Note: the PDK is modified. The flow below ran on ASAP7 with modified .lib files, in which the cells' delays, pin capacitances and power were randomly rescaled. The results are therefore not those of the original ASAP7. The other PDK files (.lef, .gds, wire RC) are unchanged.

File: src/rtl/mux_scan_sequencer.sv
// Sequencer in front of a combinational 2**SEL_W:1 mux: steps the select, waits SETTLE
// cycles per input, samples mux_y once per input and hands the assembled word out on valid/ready.
module mux_scan_sequencer #(
  parameter int SEL_W  = 3,
  parameter int SETTLE = 1
) (
  input  logic                  clk,
  input  logic                  rst_n,
  input  logic                  start_valid,
  output logic                  start_ready,
  output logic [SEL_W-1:0]      sel,
  input  logic                  mux_y,
  output logic [2**SEL_W-1:0]   out_data,
  output logic                  out_valid,
  input  logic                  out_ready,
  output logic                  busy
);

  localparam int         N        = 2**SEL_W;
  localparam logic [3:0] SETTLE_C = 4'(SETTLE);
  localparam logic [SEL_W-1:0] LAST_SEL = SEL_W'(N - 1);

  typedef enum logic [1:0] {
    S_IDLE,
    S_WAIT,
    S_SAMPLE,
    S_DONE
  } state_t;

  state_t           r_state;
  logic [SEL_W-1:0] r_sel;
  logic [3:0]       r_cnt;
  logic [N-1:0]     r_data;
  logic             r_valid;
  logic             r_busy;
  logic             r_start_ready;

  // With SETTLE==0 there is nothing to wait for, so each select goes straight to sampling.
  localparam state_t SETTLE_STATE = (SETTLE_C == 4'd0) ? S_SAMPLE : S_WAIT;

  always_ff @(posedge clk or negedge rst_n) begin
    if (!rst_n) begin
      r_state       <= S_IDLE;
      r_sel         <= '0;
      r_cnt         <= '0;
      r_data        <= '0;
      r_valid       <= 1'b0;
      r_busy        <= 1'b0;
      r_start_ready <= 1'b1;
    end else begin
      case (r_state)
        S_IDLE: begin
          if (start_valid) begin
            r_sel         <= '0;
            r_data        <= '0;
            r_cnt         <= SETTLE_C;
            r_busy        <= 1'b1;
            r_start_ready <= 1'b0;
            r_state       <= SETTLE_STATE;
          end
        end

        // Counter holds the remaining settle cycles; leaving on 1 gives exactly SETTLE cycles here.
        S_WAIT: begin
          r_cnt <= r_cnt - 4'd1;
          if (r_cnt <= 4'd1) begin
            r_state <= S_SAMPLE;
          end
        end

        S_SAMPLE: begin
          r_data[r_sel] <= mux_y;
          if (r_sel == LAST_SEL) begin
            r_valid <= 1'b1;
            r_state <= S_DONE;
          end else begin
            r_sel   <= r_sel + SEL_W'(1);
            r_cnt   <= SETTLE_C;
            r_state <= SETTLE_STATE;
          end
        end

        S_DONE: begin
          if (out_ready) begin
            r_valid       <= 1'b0;
            r_sel         <= '0;
            r_busy        <= 1'b0;
            r_start_ready <= 1'b1;
            r_state       <= S_IDLE;
          end
        end

        default: begin
          r_valid       <= 1'b0;
          r_sel         <= '0;
          r_busy        <= 1'b0;
          r_start_ready <= 1'b1;
          r_state       <= S_IDLE;
        end
      endcase
    end
  end

  assign sel         = r_sel;
  assign out_data    = r_data;
  assign out_valid   = r_valid;
  assign busy        = r_busy;
  assign start_ready = r_start_ready;

endmodule

File: config.mk
export PLATFORM = asap7
export DESIGN_NAME = mux_scan_sequencer
export DESIGN_NICKNAME = d
export VERILOG_FILES = /design/src/rtl/mux_scan_sequencer.sv
export SDC_FILE = /design/constraint.sdc
export NUM_CORES = 1
export LEC_CHECK = 0
export ABC_AREA = 1
export BUFFER_PORTS_ARGS = -buffer_cell BUFx2_ASAP7_75t_R
export CORE_ASPECT_RATIO = 0.5
export CORE_MARGIN = 2.5
export CORE_UTILIZATION = 39
export CORNER = TC
export CTS_CLUSTER_DIAMETER = 30
export CTS_CLUSTER_SIZE = 40
export DETAILED_ROUTE_END_ITERATION = 10
export MAX_ROUTING_LAYER = M5
export SLEW_MARGIN = 5
export SYNTH_ARGS = -nofsm -noshare
export SYNTH_HDL_FRONTEND = slang
export SYNTH_SLANG_ARGS = --single-unit
export TC_NLDM_LIB_FILES = /design/modified/asap7sc7p5t_AO_RVT_TT_nldm_211120.lib /design/modified/asap7sc7p5t_INVBUF_RVT_TT_nldm_220122.lib /design/modified/asap7sc7p5t_OA_RVT_TT_nldm_211120.lib /design/modified/asap7sc7p5t_SIMPLE_RVT_TT_nldm_211120.lib /design/modified/asap7sc7p5t_SEQ_RVT_TT_nldm_220123.lib
File: constraint.sdc
# times in ps, capacitances in fF
create_clock -name clk -period 440 [get_ports clk]
set_clock_uncertainty 10 [all_clocks]
set_input_delay 22 -clock clk [delete_from_list [all_inputs] [get_ports clk]]
set_output_delay 22 -clock clk [all_outputs]
set_load 1 [all_outputs]
File: asap7_excerpts/config.mk
# Some lines of asap7/config.mk
# A value set with ?= is a default, which the design's own settings replace.
export DONT_USE_CELLS          = *x1p*_ASAP7* *xp*_ASAP7*
export DONT_USE_CELLS          += SDF* ICG*
export IO_PLACER_H             ?= M4
export IO_PLACER_V             ?= M5
export PLACE_DENSITY ?= 0.60
export MIN_ROUTING_LAYER       ?= M2
export MIN_CLK_ROUTING_LAYER   ?= M4
export MAX_ROUTING_LAYER       ?= M7
File: asap7_excerpts/tech.lef
# Some lines of asap7/lef/asap7_tech_1x_201209.lef
LAYER M1
  TYPE ROUTING ;
  DIRECTION VERTICAL ;
  PITCH 0.036 ;
  WIDTH 0.018 ;
END M1
LAYER M2
  TYPE ROUTING ;
  DIRECTION HORIZONTAL ;
  WIDTH 0.018 ;
  PITCH 0.045 0.036 ;
END M2
LAYER M3
  TYPE ROUTING ;
  DIRECTION VERTICAL ;
  PITCH 0.036 ;
  WIDTH 0.018 ;
END M3
LAYER M4
  TYPE ROUTING ;
  DIRECTION HORIZONTAL ;
  PITCH 0.048 ;
  WIDTH 0.024 ;
END M4
LAYER M5
  TYPE ROUTING ;
  DIRECTION VERTICAL ;
  PITCH 0.048 ;
  WIDTH 0.024 ;
END M5
LAYER M6
  TYPE ROUTING ;
  DIRECTION HORIZONTAL ;
  PITCH 0.064 ;
  WIDTH 0.032 ;
END M6
LAYER M7
  TYPE ROUTING ;
  DIRECTION VERTICAL ;
  PITCH 0.064 ;
  WIDTH 0.032 ;
  TYPE ROUTING ;
  DIRECTION VERTICAL ;
END M7
# Some lines of asap7/lef/asap7sc7p5t_28_R_1x_220121a.lef
SITE asap7sc7p5t
  CLASS CORE ;
  SIZE 0.054 BY 0.270 ;
END asap7sc7p5t
File: asap7_excerpts/setRC.tcl
# Some lines of asap7/setRC.tcl
# Resistance in kohm and capacitance in fF, per um of wire. Final timing uses extracted values instead.
set_layer_rc -layer M2 -resistance 4.62311E-02 -capacitance 1.84542E-01
set_layer_rc -layer M3 -resistance 3.63251E-02 -capacitance 1.53955E-01
set_layer_rc -layer M4 -resistance 2.03083E-02 -capacitance 1.89434E-01
set_layer_rc -layer M5 -resistance 1.93005E-02 -capacitance 1.71593E-01
set_layer_rc -layer M6 -resistance 1.18619E-02 -capacitance 1.76146E-01
set_layer_rc -layer M7 -resistance 1.25311E-02 -capacitance 1.47030E-01
set_wire_rc -signal -resistance 3.23151E-02 -capacitance 1.73323E-01
set_wire_rc -clock -resistance 5.13971E-02 -capacitance 1.44549E-01
File: asap7_excerpts/modified/cells.lib
/* modified .lib: these are not the original PDK's values */
/* An excerpt, not the whole library; the values are the modified ones that the flow read. Cells:
   for some kinds of gate, the type with the most total area after synthesis of run 1. It also
   covers part of the worst setup path after layout of run 1. Delay tables are given for some arcs
   of that path, cut to the rows and columns near its slews and loads. Where several tables fit an
   arc's edges, the slowest sets its delay; tables that set no delay on this path are left out. The
   other tables are samples, cut to their first index points. Units and nominal conditions, the same
   in each file, are given once. Everything else is left out. */
/* /design/modified/asap7sc7p5t_AO_RVT_TT_nldm_211120.lib (modified) */
library (asap7sc7p5t_AO_RVT_TT_nldm_211120) {
  delay_model : table_lookup;
  capacitive_load_unit (1,ff);
  leakage_power_unit : "1pW";
  time_unit : "1ps";
  voltage_unit : "1V";
  nom_voltage : 0.7;
  lu_table_template (delay_template_7x7_x1) {
    variable_1 : input_net_transition;
    variable_2 : total_output_net_capacitance;
  }
  cell (AO21x1_ASAP7_75t_R) {
    area : 0.08748;
    leakage_power () {
      value : 50.9599;
    }
    pin (Y) {
      direction : output;
      function : "(A1 * A2) + (B)";
      timing () {
        related_pin : "A1";
        timing_sense : positive_unate;
        timing_type : combinational;
        cell_rise (delay_template_7x7_x1) {
          index_1 ("5, 10");
          index_2 ("0.72, 1.44, 2.88");
          values ( \
            "16.8285, 20.1315, 26.1334", \
            "17.9467, 21.2481, 27.2445" \
          );
        }
      }
    }
    pin (A1) {
      direction : input;
      capacitance : 0.522663;
      rise_capacitance : 0.522663;
      fall_capacitance : 0.51463;
    }
    pin (A2) {
      direction : input;
      capacitance : 0.535819;
      rise_capacitance : 0.535819;
      fall_capacitance : 0.535433;
    }
    pin (B) {
      direction : input;
      capacitance : 0.536493;
      rise_capacitance : 0.530639;
      fall_capacitance : 0.536493;
    }
  }
}
/* /design/modified/asap7sc7p5t_INVBUF_RVT_TT_nldm_220122.lib (modified) */
library (asap7sc7p5t_INVBUF_RVT_TT_nldm_211120) {
  lu_table_template (delay_template_7x7_x1) {
    variable_1 : input_net_transition;
    variable_2 : total_output_net_capacitance;
  }
  cell (BUFx6f_ASAP7_75t_R) {
    area : 0.1458;
    leakage_power () {
      value : 257.841;
    }
    pin (Y) {
      direction : output;
      function : "A";
      timing () {
        related_pin : "A";
        timing_sense : positive_unate;
        timing_type : combinational;
        cell_rise (delay_template_7x7_x1) {
          index_1 ("5, 10, 20");
          index_2 ("2.88, 5.76, 11.52");
          values ( \
            "12.3387, 14.3727, 17.9448", \
            "13.7927, 15.8226, 19.3998", \
            "16.5694, 18.591, 22.1534" \
          );
        }
      }
    }
    pin (A) {
      direction : input;
      capacitance : 1.52764;
      rise_capacitance : 1.52615;
      fall_capacitance : 1.52764;
    }
  }
  cell (INVx1_ASAP7_75t_R) {
    area : 0.04374;
    leakage_power () {
      value : 23.0215;
    }
    pin (Y) {
      direction : output;
      function : "!A";
      timing () {
        related_pin : "A";
        timing_sense : negative_unate;
        timing_type : combinational;
        cell_fall (delay_template_7x7_x1) {
          index_1 ("20, 40, 80, 160");
          index_2 ("1.44, 2.88");
          values ( \
            "10.6994, 14.7214", \
            "14.2581, 19.6666", \
            "18.9743, 26.5573", \
            "24.9911, 35.4924" \
          );
        }
      }
    }
    pin (A) {
      direction : input;
      capacitance : 0.843102;
      rise_capacitance : 0.843102;
      fall_capacitance : 0.84272;
    }
  }
  cell (INVx3_ASAP7_75t_R) {
    area : 0.0729;
    pin (Y) {
      direction : output;
      function : "!A";
      timing () {
        related_pin : "A";
        timing_sense : negative_unate;
        timing_type : combinational;
        cell_fall (delay_template_7x7_x1) {
          index_1 ("40, 80");
          index_2 ("2.88, 5.76, 11.52");
          values ( \
            "11.6177, 15.9921, 22.5267", \
            "15.2998, 21.3847, 30.4201" \
          );
        }
      }
    }
    pin (A) {
      direction : input;
      capacitance : 2.40293;
      rise_capacitance : 2.40141;
      fall_capacitance : 2.40293;
    }
  }
}
/* /design/modified/asap7sc7p5t_OA_RVT_TT_nldm_211120.lib (modified) */
library (asap7sc7p5t_OA_RVT_TT_nldm_211120) {
  lu_table_template (delay_template_7x7_x1) {
    variable_1 : input_net_transition;
    variable_2 : total_output_net_capacitance;
  }
  power_lut_template (power_template_7x7_x1) {
    variable_1 : input_transition_time;
    variable_2 : total_output_net_capacitance;
  }
  cell (OAI21x1_ASAP7_75t_R) {
    area : 0.11664;
    leakage_power () {
      value : 95.2578;
    }
    pin (Y) {
      direction : output;
      function : "(!A1 * !A2) + (!B)";
      timing () {
        related_pin : "B";
        timing_sense : negative_unate;
        timing_type : combinational;
        when : "(!A1 * A2)";
        cell_rise (delay_template_7x7_x1) {
          index_1 ("10, 20");
          index_2 ("0.72, 1.44, 2.88");
          values ( \
            "4.48549, 5.44297, 7.16331", \
            "5.93564, 7.24313, 9.3741" \
          );
        }
      }
      internal_power () {
        related_pin : "B";
        when : "(!A1 * A2)";
        rise_power (power_template_7x7_x1) {
          index_1 ("5, 10, 20");
          index_2 ("0.72, 1.44, 2.88");
          values ( \
            "0.472622, 0.477699, 0.485855", \
            "0.458856, 0.468049, 0.471391", \
            "0.452873, 0.45556, 0.466159" \
          );
        }
      }
    }
    pin (A1) {
      direction : input;
      capacitance : 1.35713;
      rise_capacitance : 1.35713;
      fall_capacitance : 1.3384;
    }
    pin (A2) {
      direction : input;
      capacitance : 1.16205;
      rise_capacitance : 1.16205;
      fall_capacitance : 1.16195;
    }
    pin (B) {
      direction : input;
      capacitance : 1.52584;
      rise_capacitance : 1.52323;
      fall_capacitance : 1.52584;
    }
  }
}
/* /design/modified/asap7sc7p5t_SIMPLE_RVT_TT_nldm_211120.lib (modified) */
library (asap7sc7p5t_SIMPLE_RVT_TT_nldm_211120) {
  lu_table_template (delay_template_7x7_x1) {
    variable_1 : input_net_transition;
    variable_2 : total_output_net_capacitance;
  }
  power_lut_template (power_template_7x7_x1) {
    variable_1 : input_transition_time;
    variable_2 : total_output_net_capacitance;
  }
  cell (AND3x1_ASAP7_75t_R) {
    area : 0.08748;
    leakage_power () {
      value : 48.3648;
    }
    pin (Y) {
      direction : output;
      function : "(A * B * C)";
      timing () {
        related_pin : "A";
        timing_sense : positive_unate;
        timing_type : combinational;
        cell_rise (delay_template_7x7_x1) {
          index_1 ("5, 10, 20");
          index_2 ("0.72, 1.44, 2.88");
          values ( \
            "14.6751, 17.2094, 21.5433", \
            "15.5433, 18.1092, 22.3934", \
            "17.4636, 19.9557, 24.2821" \
          );
        }
      }
    }
    pin (A) {
      direction : input;
      capacitance : 0.536677;
      rise_capacitance : 0.536083;
      fall_capacitance : 0.536677;
    }
    pin (B) {
      direction : input;
      capacitance : 0.503244;
      rise_capacitance : 0.503244;
      fall_capacitance : 0.492402;
    }
    pin (C) {
      direction : input;
      capacitance : 0.502584;
      rise_capacitance : 0.502584;
      fall_capacitance : 0.490742;
    }
  }
  cell (NAND2x1_ASAP7_75t_R) {
    area : 0.08748;
    leakage_power () {
      value : 66.6019;
    }
    pin (Y) {
      direction : output;
      function : "(!A) + (!B)";
      timing () {
        related_pin : "A";
        timing_sense : negative_unate;
        timing_type : combinational;
        cell_rise (delay_template_7x7_x1) {
          index_1 ("10, 20, 40");
          index_2 ("1.44, 2.88, 5.76");
          values ( \
            "11.3655, 15.6871, 24.2897", \
            "14.0659, 18.4411, 27.0432", \
            "18.9902, 24.1089, 32.7912" \
          );
        }
      }
      timing () {
        related_pin : "B";
        timing_sense : negative_unate;
        timing_type : combinational;
        cell_fall (delay_template_7x7_x1) {
          index_1 ("20, 40, 80");
          index_2 ("1.44, 2.88, 5.76");
          values ( \
            "9.8316, 13.3093, 19.4892", \
            "12.6744, 17.3753, 24.566", \
            "16.0409, 22.5153, 32.2883" \
          );
        }
      }
    }
    pin (A) {
      direction : input;
      capacitance : 1.16842;
      rise_capacitance : 1.16842;
      fall_capacitance : 1.12569;
    }
    pin (B) {
      direction : input;
      capacitance : 1.16859;
      rise_capacitance : 1.16683;
      fall_capacitance : 1.16859;
    }
  }
  cell (NAND2x2_ASAP7_75t_R) {
    area : 0.1458;
    pin (Y) {
      direction : output;
      function : "(!A) + (!B)";
      timing () {
        related_pin : "B";
        timing_sense : negative_unate;
        timing_type : combinational;
        cell_rise (delay_template_7x7_x1) {
          index_1 ("5, 10, 20, 40");
          index_2 ("2.88, 5.76, 11.52, 23.04");
          values ( \
            "8.72812, 13.186, 21.8558, 39.0134", \
            "10.0093, 14.4168, 23.1147, 40.2818", \
            "12.6895, 17.1011, 25.7611, 43.0345", \
            "16.9848, 22.5616, 31.5089, 48.6259" \
          );
        }
      }
    }
    pin (A) {
      direction : input;
      capacitance : 2.26802;
      rise_capacitance : 2.26802;
      fall_capacitance : 2.1801;
    }
    pin (B) {
      direction : input;
      capacitance : 2.40663;
      rise_capacitance : 2.40501;
      fall_capacitance : 2.40663;
    }
  }
  cell (NOR2x1_ASAP7_75t_R) {
    area : 0.08748;
    leakage_power () {
      value : 34.4664;
    }
    pin (Y) {
      direction : output;
      function : "(!A * !B)";
      timing () {
        related_pin : "A";
        timing_sense : negative_unate;
        timing_type : combinational;
        cell_rise (delay_template_7x7_x1) {
          index_1 ("5, 10, 20");
          index_2 ("0.72, 1.44");
          values ( \
            "8.54645, 11.13", \
            "9.93105, 12.535", \
            "12.1294, 15.0269" \
          );
        }
      }
    }
    pin (A) {
      direction : input;
      capacitance : 1.01137;
      rise_capacitance : 0.97338;
      fall_capacitance : 1.01137;
    }
    pin (B) {
      direction : input;
      capacitance : 1.02735;
      rise_capacitance : 1.02735;
      fall_capacitance : 1.02486;
    }
  }
  cell (OR3x1_ASAP7_75t_R) {
    area : 0.08748;
    leakage_power () {
      value : 57.2962;
    }
    pin (Y) {
      direction : output;
      function : "(A) + (B) + (C)";
      timing () {
        related_pin : "A";
        timing_sense : positive_unate;
        timing_type : combinational;
        cell_rise (delay_template_7x7_x1) {
          index_1 ("5, 10");
          index_2 ("0.72, 1.44");
          values ( \
            "9.31329, 11.4555", \
            "10.4863, 12.6244" \
          );
        }
      }
      internal_power () {
        related_pin : "C";
        rise_power (power_template_7x7_x1) {
          index_1 ("5, 10, 20");
          index_2 ("0.72, 1.44");
          values ( \
            "0.0879045, 0.0915824", \
            "0.0846635, 0.088273", \
            "0.08129, 0.0841124" \
          );
        }
      }
    }
    pin (A) {
      direction : input;
      capacitance : 0.585594;
      rise_capacitance : 0.585594;
      fall_capacitance : 0.583518;
    }
    pin (B) {
      direction : input;
      capacitance : 0.547531;
      rise_capacitance : 0.536326;
      fall_capacitance : 0.547531;
    }
    pin (C) {
      direction : input;
      capacitance : 0.547815;
      rise_capacitance : 0.535563;
      fall_capacitance : 0.547815;
    }
  }
  cell (TIEHIx1_ASAP7_75t_R) {
    area : 0.04374;
    leakage_power () {
      value : 0.605015;
    }
    pin (H) {
      direction : output;
      function : "1";
    }
  }
  cell (XNOR2x2_ASAP7_75t_R) {
    area : 0.16038;
    leakage_power () {
      value : 141.922;
    }
    pin (Y) {
      direction : output;
      function : "(A * B) + (!A * !B)";
      timing () {
        related_pin : "A";
        timing_sense : positive_unate;
        timing_type : combinational;
        when : "B";
        cell_rise (delay_template_7x7_x1) {
          index_1 ("5, 10");
          index_2 ("1.44, 2.88, 5.76");
          values ( \
            "14.3002, 16.7136, 20.8581", \
            "15.0542, 17.4673, 21.6126" \
          );
        }
      }
    }
    pin (A) {
      direction : input;
      capacitance : 1.02129;
      rise_capacitance : 1.01681;
      fall_capacitance : 1.02129;
    }
    pin (B) {
      direction : input;
      capacitance : 0.987365;
      rise_capacitance : 0.987365;
      fall_capacitance : 0.877559;
    }
  }
}
/* /design/modified/asap7sc7p5t_SEQ_RVT_TT_nldm_220123.lib (modified) */
library (asap7sc7p5t_SEQ_RVT_TT_nldm_220123) {
  lu_table_template (delay_template_7x7) {
    variable_1 : input_net_transition;
    variable_2 : total_output_net_capacitance;
  }
  power_lut_template (passive_power_template_7x1) {
    variable_1 : input_transition_time;
  }
  cell (DFFASRHQNx1_ASAP7_75t_R) {
    area : 0.37908;
    leakage_power () {
      value : 207.76;
    }
    pin (QN) {
      direction : output;
      function : "IQN";
      timing () {
        related_pin : "CLK";
        timing_sense : non_unate;
        timing_type : rising_edge;
        cell_rise (delay_template_7x7) {
          index_1 ("20, 40");
          index_2 ("2.88, 5.76, 11.52");
          values ( \
            "39.2526, 47.1503, 60.7578", \
            "42.3741, 50.2741, 63.868" \
          );
        }
      }
    }
    pin (CLK) {
      direction : input;
      capacitance : 0.486044;
      rise_capacitance : 0.486044;
      fall_capacitance : 0.484151;
      internal_power () {
        when : "(!D * !RESETN * !SETN * !QN)";
        rise_power (passive_power_template_7x1) {
          index_1 ("5, 10, 20");
          values ( \
            "0.328427, 0.324853, 0.31885" \
          );
        }
      }
    }
    pin (D) {
      direction : input;
      capacitance : 0.589763;
      rise_capacitance : 0.589763;
      fall_capacitance : 0.586693;
    }
    pin (RESETN) {
      direction : input;
      capacitance : 0.776779;
      rise_capacitance : 0.776779;
      fall_capacitance : 0.77419;
    }
    pin (SETN) {
      direction : input;
      capacitance : 1.13342;
      rise_capacitance : 1.1311;
      fall_capacitance : 1.13342;
    }
    ff (IQN,IQNN) {
      clear : "!SETN";
      clocked_on : "CLK";
      next_state : "!D";
      preset : "!RESETN";
    }
  }
}
# results with the modified .lib
Use of the excerpt's cells after synthesis of run 1

Instances and area:

| library cell                 | count | area of all instances (µm²) |
|---|---|---|
| DFFASRHQNx1                  | 20    | 7.582 |
| OAI21x1                      | 32    | 3.732 |
| OR3x1                        | 13    | 1.137 |
| NAND2x1                      | 11    | 0.962 |
| INVx1                        | 18    | 0.787 |
| NOR2x1                       | 8     | 0.700 |
| BUFx6f                       | 4     | 0.583 |
| NAND2x2                      | 4     | 0.583 |
| AND3x1                       | 6     | 0.525 |
| AO21x1                       | 2     | 0.175 |
| XNOR2x2                      | 1     | 0.160 |
| INVx3                        | 1     | 0.073 |
| TIEHIx1                      | 1     | 0.044 |
| types not in the excerpt (7) | 16    | 1.560 |
| all cells                    | 137   | 18.604 |

Cell delays on the worst setup path of the routed design of run 1

Extracted parasitics: loads include the wires, and delays are computed at the effective capacitance, not at the whole load.

Path type: register to register
Clock arrival at the launching flip-flop: 40.9 ps

Arc by arc:

| library cell | pins    | transitions | wire delay to the input (ps) | input transition (ps) | fanout | load (fF) | arc delay (ps) | output arrival (ps) |
|---|---|---|---|---|---|---|---|---|
| DFFASRHQNx1  | CLK->QN | rise->rise  | 0.0                          | 33.2                  | 9      | 9.09      | 56.4           | 97.3 |
| INVx3        | A->Y    | rise->fall  | 1.4                          | 53.7                  | 4      | 4.86      | 16.2           | 114.9 |
| NAND2x2      | B->Y    | fall->rise  | 0.1                          | 19.5                  | 12     | 10.38     | 23.3           | 138.4 |
| INVx1        | A->Y    | rise->fall  | 1.6                          | 44.5                  | 2      | 2.76      | 19.8           | 159.9 |
| NAND2x1      | A->Y    | fall->rise  | 0.2                          | 23.1                  | 2      | 2.44      | 17.9           | 178.0 |
| NAND2x1      | B->Y    | rise->fall  | 0.1                          | 22.5                  | 1      | 1.61      | 10.6           | 188.7 |
| OAI21x1      | B->Y    | fall->rise  | 0.1                          | 12.5                  | 1      | 0.62      | 4.7            | 193.5 |

Arrival time: 193.6 ps
Required time: 461.6 ps
Slack: 268.0 ps

# results with the modified .lib
==> run metrics, run 1 <==
M4 routed WL 25 um; H-tree depth 1; starting density of the core 41.70%; sequential share of the synthesized area 40.75%; ant diodes 0; setup_tns 0 ps; crit path time final approximately 170 ps; TritonCTS Sinks 20; Worst Setup End Kind flop; Crit Path Class reg2reg; IO Count 19; floorplan row count 17; Most used DFF post-synth DFFASRHQNx1; drt drc 0; area post-placement 21.16 um2; layer with the highest usage M2; Post-synth top cells OAI21x1, DFFASRHQNx1, INVx1; Pleak roughly 9.7 nW; Clock Path Buffers 2; die area between 100 and 150 um2; Vias/cell 6.075; Fmax 5815 MHz; Core Region 44.61 um2; Relative slew margins 74.20%; vias in the first global route 1188; Area contributors post-synth DFFASRHQNx1, OAI21x1, OR3x1; maximum VDD drop 3185 uV; GR Util All Layers 4.098%; Iteration-0 DRC Markers 29; Critical R2R Capture out_data[3]; M2 Track Usage GR slightly below 7%; top-count cell post-synth OAI21x1; grt M4 use between 1 and 1.5%; final instance area between 20 and 25 um2; setup bufs post-CTS 0; root buf cell BUFx2; Post-synth ARST share 100.0%; worst r2r path cells 6; Hold Violations, Final 0; CP endpoint out_data[3]; HPWL after DPL slightly below 300 um; worst path required time ~460 ps; status finished, final reports clean; die extent in x 14.77 um; Hold Path Class in2async; mapped cell area approximately 19 um2; post-cts gate resize count 0; Worst Tran Pin Value 82.55 ps; CP Launch Type flop; Num CTS Buffers 3; fraction of final layout cells sized beyond drive strength 1 26.40%; Area growth, synth to finish 17.40%; via count of the routed design 1288; max-cap violations 0; FF+latch count, synth 20; Worst R2R Setup Slack approximately 270 ps; Synth warnings 1; Final setup violation count 0; die height 9.884 um; wire length on M2 154 um; DRT Wirelength 365 um; clk slew on worst S/H paths approximately 33 ps; GPL Wtd Cong 0.5817; GR Util M3 5.874%; post-DR wirelength/cell 1.722 um; Mapped Avg Cell Area 0.1358 um2; largest net degree at the start of global routing 21; Worst Path Arrival around 190 ps; Synth Instances 137; Synth area leader DFFASRHQNx1; RSZ-0062 raised after global routing no; CP Max Fanout 12; WL M3 166 um; Final Max Slew Viols 0; first-pass GRT wire length between 500 and 600 um; Port Buffers 18; top-area cell type share of the netlist area 40.75%; Routed Antenna Nets 0; pwr dens about 14000 nW/um2; clock latency on the worst-skew pair 42 ps; GR Overflow Total 0; crit path from r_state[1]; Final nets 184; Tcrit/Tclk final 39.09%; number of distinct library cells after synthesis 20; r2r startpoint r_state[1]; CTS tree done; DR pass1 iterations 4
-- critical path, stage by stage, from the launching register on --
cell         delay, ps
DFFASRHQNx1         56
INVx3               16
NAND2x2             23
INVx1               20
NAND2x1             18
NAND2x1             11
OAI21x1              5
-- through the flow --
| step | power [mW] | instances | utilization (%) | hold slack [ps] | setup WS (ps) |
|---|---|---|---|---|---|
| 6_report | 0.3073 | 212 | 48.95 | 1.627 | 268.0 |
| 5_1_grt | 0.3194 | 212 | 48.95 | 1.484 | 263.5 |
| 4_1_cts | 0.3092 | 212 | 48.95 | 1.439 | 267.5 |
| 3_5_place_dp | 0.2768 | 204 | 47.42 | 22.76 | 272.6 |
| 3_3_place_gp | 0.2755 | 204 | 47.42 | 22.60 | 275.8 |
| 2_1_floorplan | 0.2579 | 156 | - | -2.934 | 289.5 |
-- area by class of cell --
cell class / instances / area (um2)
Multi-Input combinational cell: 88 / 9.215
Sequential cell: 20 / 7.582
Inverter: 24 / 1.181
Clock buffer: 4 / 0.3937
Tap cell: 34 / 0.9914
Timing Repair Buffer: 22 / 1.604
Tie cell: 20 / 0.8748
Fill cell: 294 / 22.77
-- cell families (layout without fill, tap and decap cells) --
logic type / count (synthesis) / count (layout) / synth area share, %
compound gates: 42 / 42 / 26.25
other cells: 1 / 20 / 0.2351
xor+xnor: 1 / 1 / 0.8621
simple gates: 45 / 45 / 22.41
buf+inv: 28 / 50 / 9.483
flops: 20 / 20 / 40.75
-- layout by cell type, fill, tap and decap left out --
cell type	netlist	final
OAI22x1	1	1
OA31x2	1	1
AND3x1	6	6
NOR2x1	8	8
NAND2x2	4	4
AO21x1	2	2
BUFx2	0	25
NAND2x1	11	11
INVx2	4	4
OA21x2	6	6
INVx1	18	18
XNOR2x2	1	1
OR2x2	1	1
OAI21x1	32	32
INVx3	1	1
BUFx8	0	1
INVx4	1	1
AND2x2	2	2
OR3x1	13	13
TIEHIx1	1	20
DFFASRHQNx1	20	20
-- metal layers --
layer	up-vias	share of wire [%]
M7	-	0
M6	0	0
M5	0	4.7
M4	15	6.8
M3	45	45
M2	722	42
M1	506	-
-- flip-flops by register name, indices dropped and copies added, names as in the netlist --
name / flops
busy: 1
out_data: 8
out_valid: 1
r_cnt: 4
r_state: 2
sel: 3
start_ready: 1
-- worst min-delay path by stage --
stage                      from           to  slack [ps]  depth (start not counted)
final                     rst_n         busy           2                          2
after global routing      mux_y  out_data[1]           1                          3
after CTS                 rst_n         busy           1                          2
after detailed placement   busy         busy          23                          1
after global placement     busy         busy          23                          1
after floorplan           rst_n  start_ready          -3                          0
-- report_power, final --
group	switching, mW	internal, mW	total [mW]
logic	0.101	0.0685	0.170
registers	0.0235	0.0811	0.105
clock network	0.0190	0.0138	0.0328
-- what timing repair did --
item                                    CTS  global route
hold buffers                              4             0
endpoints found under the setup margin    0             0
hold endpoints to repair                 25             0
Note: power is estimated with default switching activity, not from simulation.
==> run 2, diff against run 1 <==
- ABC_AREA: 1 -> 0
- clock period: 440 -> 141 ps (I/O delays scaled with it)
# results with the modified .lib
==> run 2 against run 1 <==
Net effect: the flow now finishes with violations (setup timing); largest cell class unchanged; flip-flop and latch count is the same; sequential power rose to 3.1 times the previous value; clock power grew to 3.1 times the previous value; routed wire length increased by 6.8%; synthesized cell count shrank 15%; die area fell by 3.0%; worst setup slack lost 280 ps; critical endpoint is now sel[2]; count of clock-buffer cells in the layout is the same; first-iteration DRC count grew 14%; register-to-register slack got worse by 280 ps.
==> run metrics, run 2 <==
commonest non-fill, non-tap cell in the layout BUFx3; final worst slack -15.84 ps; Tcrit/Tclk final 111.2%; Clock Path Buffers 2; via count of the routed design 1324; GR Util All Layers under 10%; CTS tree done; crit path time final between 150 and 200 ps; Final setup violation count 22; Max stage delay on crit path 52 ps; Area contributors post-synth DFFASRHQNx1, OA21x2, INVx1; failing checks setup timing; die height 9.758 um; H-tree depth 1; vias in the first global route between 1000 and 1500; Core Region 40.82 um2; number of flip-flops under the largest register name 8; Hold Path Class in2reg; CP Max Fanout 5; Area growth, synth to finish 43.60%; HPWL after DPL 286.8 um; TritonCTS Sinks 20; Most used DFF post-synth DFFASRHQNx1; Relative slew margins 74.68%; Final Max Slew Viols 0; FF+latch count, synth 20; clock latency on the worst-skew pair just over 40 ps; worst hold slack 2.995 ps; post-DR wirelength/cell 1.696 um; GPL Wtd Cong 0.5865; Synth area leader DFFASRHQNx1; largest net degree at the start of global routing 21; Crit Path Class reg2reg; Fmax 6376 MHz; crit path cell chain BUFx3, OR2x2, AO221x1, AOI21x1; most frequent cells in the layout BUFx3, BUFx2, DFFASRHQNx1, TIEHIx1, BUFx6f; Non-Filler Instances 230; Worst Path Arrival between 150 and 200 ps; top-count cell post-synth DFFASRHQNx1; top-area cell type share of the netlist area 42.94%; DR pass1 iterations 2; final instance area 25.35 um2; area post-placement between 20 and 25 um2; die area 141.6 um2; maximum VDD drop ~9600 uV; GR Overflow Total 0; Mapped Avg Cell Area about 0.15 um2; Post-synth top cells DFFASRHQNx1, INVx1, OA21x2; Final nets approximately 200; status complete, but fails checks; CP Launch Type flop; Routed Antenna Nets 0; Synth warnings 1; ant diodes 0; first-pass GRT wire length roughly 600 um; IO Count 19; sequential share of the synthesized area between 40% and 50%; Vias/cell 5.757; Final Power around 1.1 mW; fraction of final layout cells sized beyond drive strength 1 54.04%; CP max stage cell DFFASRHQNx1; drt drc 0; Port Buffers 18; final core utilization 62.11%; RSZ-0062 raised after global routing yes; number of distinct library cells after synthesis 38; Post-synth ARST share 100.0%; max-cap violations 0; Num CTS Buffers 3; Inst Count DP between 200 and 250; Worst R2R Setup Slack -16 ps; root buf cell BUFx2; DRT Wirelength between 300 and 400 um; floorplan row count 16; pwr dens 42880 nW/um2; Worst Setup End Kind flop; Synth Instances 117; mapped cell area roughly 18 um2; Hold Violations, Final 0; clk slew on worst S/H paths 33 ps; Worst Tran Pin Value approximately 81 ps; die extent in x 14.52 um; worst path required time 161 ps; Pleak between 10 and 15 nW; Iteration-0 DRC Markers 33; starting density of the core 43.25%
run 2: cell types whose count changed after synthesis, sizes merged, moves of 3 or more:
cell | before | now
AOI211 | 0 | 3
INV | 24 | 19
OR4 | 0 | 3
AO221 | 0 | 3
AO21 | 2 | 5
AND5 | 0 | 3
NAND2 | 15 | 3
OA21 | 6 | 9
OR3 | 13 | 6
AND2 | 2 | 5
OAI21 | 32 | 3
run 2: layout make-up:
class	count	area, um2
inverters	19	1.006
well taps	32	0.9331
tie cells	20	0.8748
fillers	217	15.47
multi-input cells	71	8.486
flip-flops and latches	20	7.582
clock buffers	4	0.3937
repair buffers	64	6.080
run 2: logic make-up (layout without fill, tap and decap cells):
kind of cell	Yosys count	after routing	share of synthesized area [%]
and+or+nand+nor	39	39	23.95
AOI/OAI and AO/OA	30	30	20.73
buffers and inverters	25	87	10.32
DFF	20	20	42.94
xor gates and xnor gates	2	2	1.817
other	1	20	0.2477
run 2: path summary, 6_finish.rpt:
kind                       cells past startpoint          end        start
hold reg to reg                                1  start_ready  start_ready
max in group asynchronous                      4  start_ready        rst_n
hold / removal                                 5   r_state[1]    out_ready
min in group asynchronous                      4     r_cnt[3]        rst_n
setup reg to reg                               4       sel[2]       sel[1]
setup / recovery                               4       sel[2]       sel[1]
run 2: power by group:
group	switching, mW	total, mW	internal (mW)
registers	0.0705	0.326	0.256
clock network	0.0589	0.102	0.0431
logic	0.273	0.659	0.386
run 2: timing repair:
action	CTS	global route
hold buffers	8	0
pin swaps	12	9
gates resized for setup	18	2
hold endpoints to repair	34	0
setup buffers	6	6
endpoints found under the setup margin	20	23
run 2: critical path, delay by kind of cell (launching register included):
kind / cells / cell delay, ps
AO/OA/AOI/OAI: 2 / 46
buffers and inverters: 1 / 23
flip-flops: 1 / 52
AND/OR/NAND/NOR: 1 / 15
run 2: per-stage QoR:
step | setup slack [ps] | TNS, ps
floorplan | -6.189 | -16.59
global placement | -11.19 | -94.01
detailed placement | -10.60 | -105.1
CTS | -17.06 | -163.2
global route | -20.43 | -254.9
finish | -15.84 | -177.0
run 2: layer usage:
metal / share of wire (%) / vias up / wire length, um / GRT usage (%)
M7: 0 / - / 0 / -
M5: 2.6 / 0 / 10 / 0.9362
M2: 46 / 719 / 179 / 8.269
M3: 45 / 51 / 176 / 5.800
M1: - / 542 / - / -
M4: 5.9 / 12 / 23 / 1.140
M6: 0 / 0 / 0 / -
==> run 3, diff against run 2 <==
- CORE_ASPECT_RATIO: 0.5 -> default
- CTS_CLUSTER_SIZE: 40 -> 12
# results with the modified .lib
==> run 3 against run 2 <==
Net effect: the run still ends with setup timing unresolved; combinational power decreased by 7.7%; sequential power is 2% higher; final cell count increased by 2.2%; largest power group unchanged; core utilization down 4.3 points; routed wire length fell by 4.1%; highest routed layer unchanged.
==> run metrics, run 3 (same netlist as run 2, synthesis figures left out) <==
CP max stage cell DFFASRHQNx1; clock latency on the worst-skew pair approximately 41 ps; status complete, but fails checks; CP Max Fanout 6; failing checks setup timing; CP Launch Type flop; Area growth, synth to finish 40.96%; die height 11.73 um; Worst R2R Setup Slack -16 ps; Max stage delay on crit path 50 ps; vias in the first global route 1261; CTS tree done; Buffers & Inverters on Critical Path 1; floorplan row count 24; Final nets 193; crit path time final ~160 ps; wire length on M2 about 140 um; Top Layer Used M5; setup_tns -171.8 ps; commonest non-fill, non-tap cell in the layout BUFx2; die extent in x 11.73 um; Vias/cell between 5 and 6; RSZ-0062 raised after global routing yes; HPWL after DPL 279.6 um; Worst Setup End Kind flop; final instance area 24.89 um2; drt drc 0; fraction of final layout cells sized beyond drive strength 1 51.87%; Stages on worst setup path 4; DR pass1 iterations 2; Relative slew margins around 75%; clk slew on worst S/H paths 32 ps; final worst slack -15.84 ps; Critical R2R Capture out_data[5]; Worst Path Arrival 185 ps; Core Region 43.04 um2; Tcrit/Tclk final 111.2%; IO Count 19; Port Buffers 18; ant diodes 0; GR Overflow Total 0; starting density of the core 41.02%; fill count 230; M4 routed WL 21 um; Pleak around 12 nW; DRT Wirelength 374 um; H-tree depth 1; max-cap violations 0; area post-placement roughly 22 um2; Iteration-0 DRC Markers 21; Clock Path Buffers 2; TritonCTS Sinks 20; via count of the routed design 1299; die area 137.5 um2; Hold Violations, Final 0; Routed Antenna Nets 0; Final Max Slew Viols 0; WL M3 200 um; Num CTS Buffers 3; most frequent cells in the layout BUFx2, DFFASRHQNx1, TIEHIx1, BUFx3; pwr dens 41030 nW/um2; root buf cell BUFx2; post-DR wirelength/cell 1.591 um; number of flip-flops under the largest register name 8; worst r2r path cells 4; Hold Path Class in2async; CP endpoint out_data[5]; Final setup violation count 21; worst path required time 169 ps; worst hold slack 1.802 ps; GR Util All Layers between 4 and 5%; crit path cell chain BUFx3, OR3x1, OR4x1, OA21x2; Crit Path Class reg2reg; maximum VDD drop 7368 uV; first-pass GRT wire length 604 um; crit path from r_state[1]; r2r startpoint r_state[1]; largest net degree at the start of global routing 21; crit-path leading delay family simple AND/OR/NAND/NOR gates; Worst Tran Pin Value 80.82 ps; GPL Wtd Cong approximately 0.52; Fmax ~6400 MHz
## run 3: cell count changes in the layout (fill, tap and decap cells not counted), sizes merged
cell | before | now
BUF | 68 | 56
INV | 19 | 20
## run 3: worst min-delay path by stage
stage	startpoint	endpoint	slack (ps)	cells past startpoint
5_1_grt	out_ready	r_state[1]	1	5
6_report	rst_n	r_state[0]	2	3
3_5_place_dp	rst_n	out_data[1]	21	1
3_3_place_gp	rst_n	out_data[1]	21	1
4_1_cts	out_ready	r_state[1]	0.5	5
2_1_floorplan	rst_n	start_ready	-18	0
## run 3: cell type report
cell class | count | area, um2 | area share [%]
clock inverters | 1 | 0.05832 | 0.2343
flip-flops and latches | 20 | 7.582 | 30.46
clock buffers | 3 | 0.2187 | 0.8787
repair buffers | 53 | 5.103 | 20.50
well taps | 48 | 1.400 | 5.624
multi-input cells | 71 | 8.661 | 34.80
tie cells | 20 | 0.8748 | 3.515
inverters | 19 | 0.9914 | 3.984
## run 3: worst reg2reg max path: stages (launching register included)
cell and delay [ps]:
DFFASRHQNx1 50, BUFx3 26, OR3x1 28, OR4x1 29, OA21x2 11
## run 3: routing by layer
metal,vias up,GRT usage (%)
M6,0,-
M1,520,-
M7,-,-
M5,0,0.9262
M4,14,1.053
M3,48,7.190
M2,717,7.178
## run 3: report_power, final
| part | switching, mW | total, mW | internal [mW] |
|---|---|---|---|
| clock network | 0.0570 | 0.0798 | 0.0228 |
| logic | 0.254 | 0.608 | 0.354 |
| registers | 0.0776 | 0.333 | 0.256 |
## run 3: what timing repair did
item,in CTS,in global routing
resized for setup,12,10
hold endpoints to repair,34,0
pin swaps,17,11
setup buffers,6,1
gates cloned,0,0
setup endpoints to repair,19,21
hold buffers,7,0
## run 3: through the flow
stage	power (mW)	cells	setup slack, ps	utilization [%]
3_5_place_dp	0.8486	217	-9.986	51.66
6_report	1.021	235	-15.84	57.83
4_1_cts	0.9841	234	-15.64	55.96
3_3_place_gp	0.8440	217	-9.370	51.66
5_1_grt	1.059	235	-19.24	57.83
2_1_floorplan	0.7291	136	-6.189	-
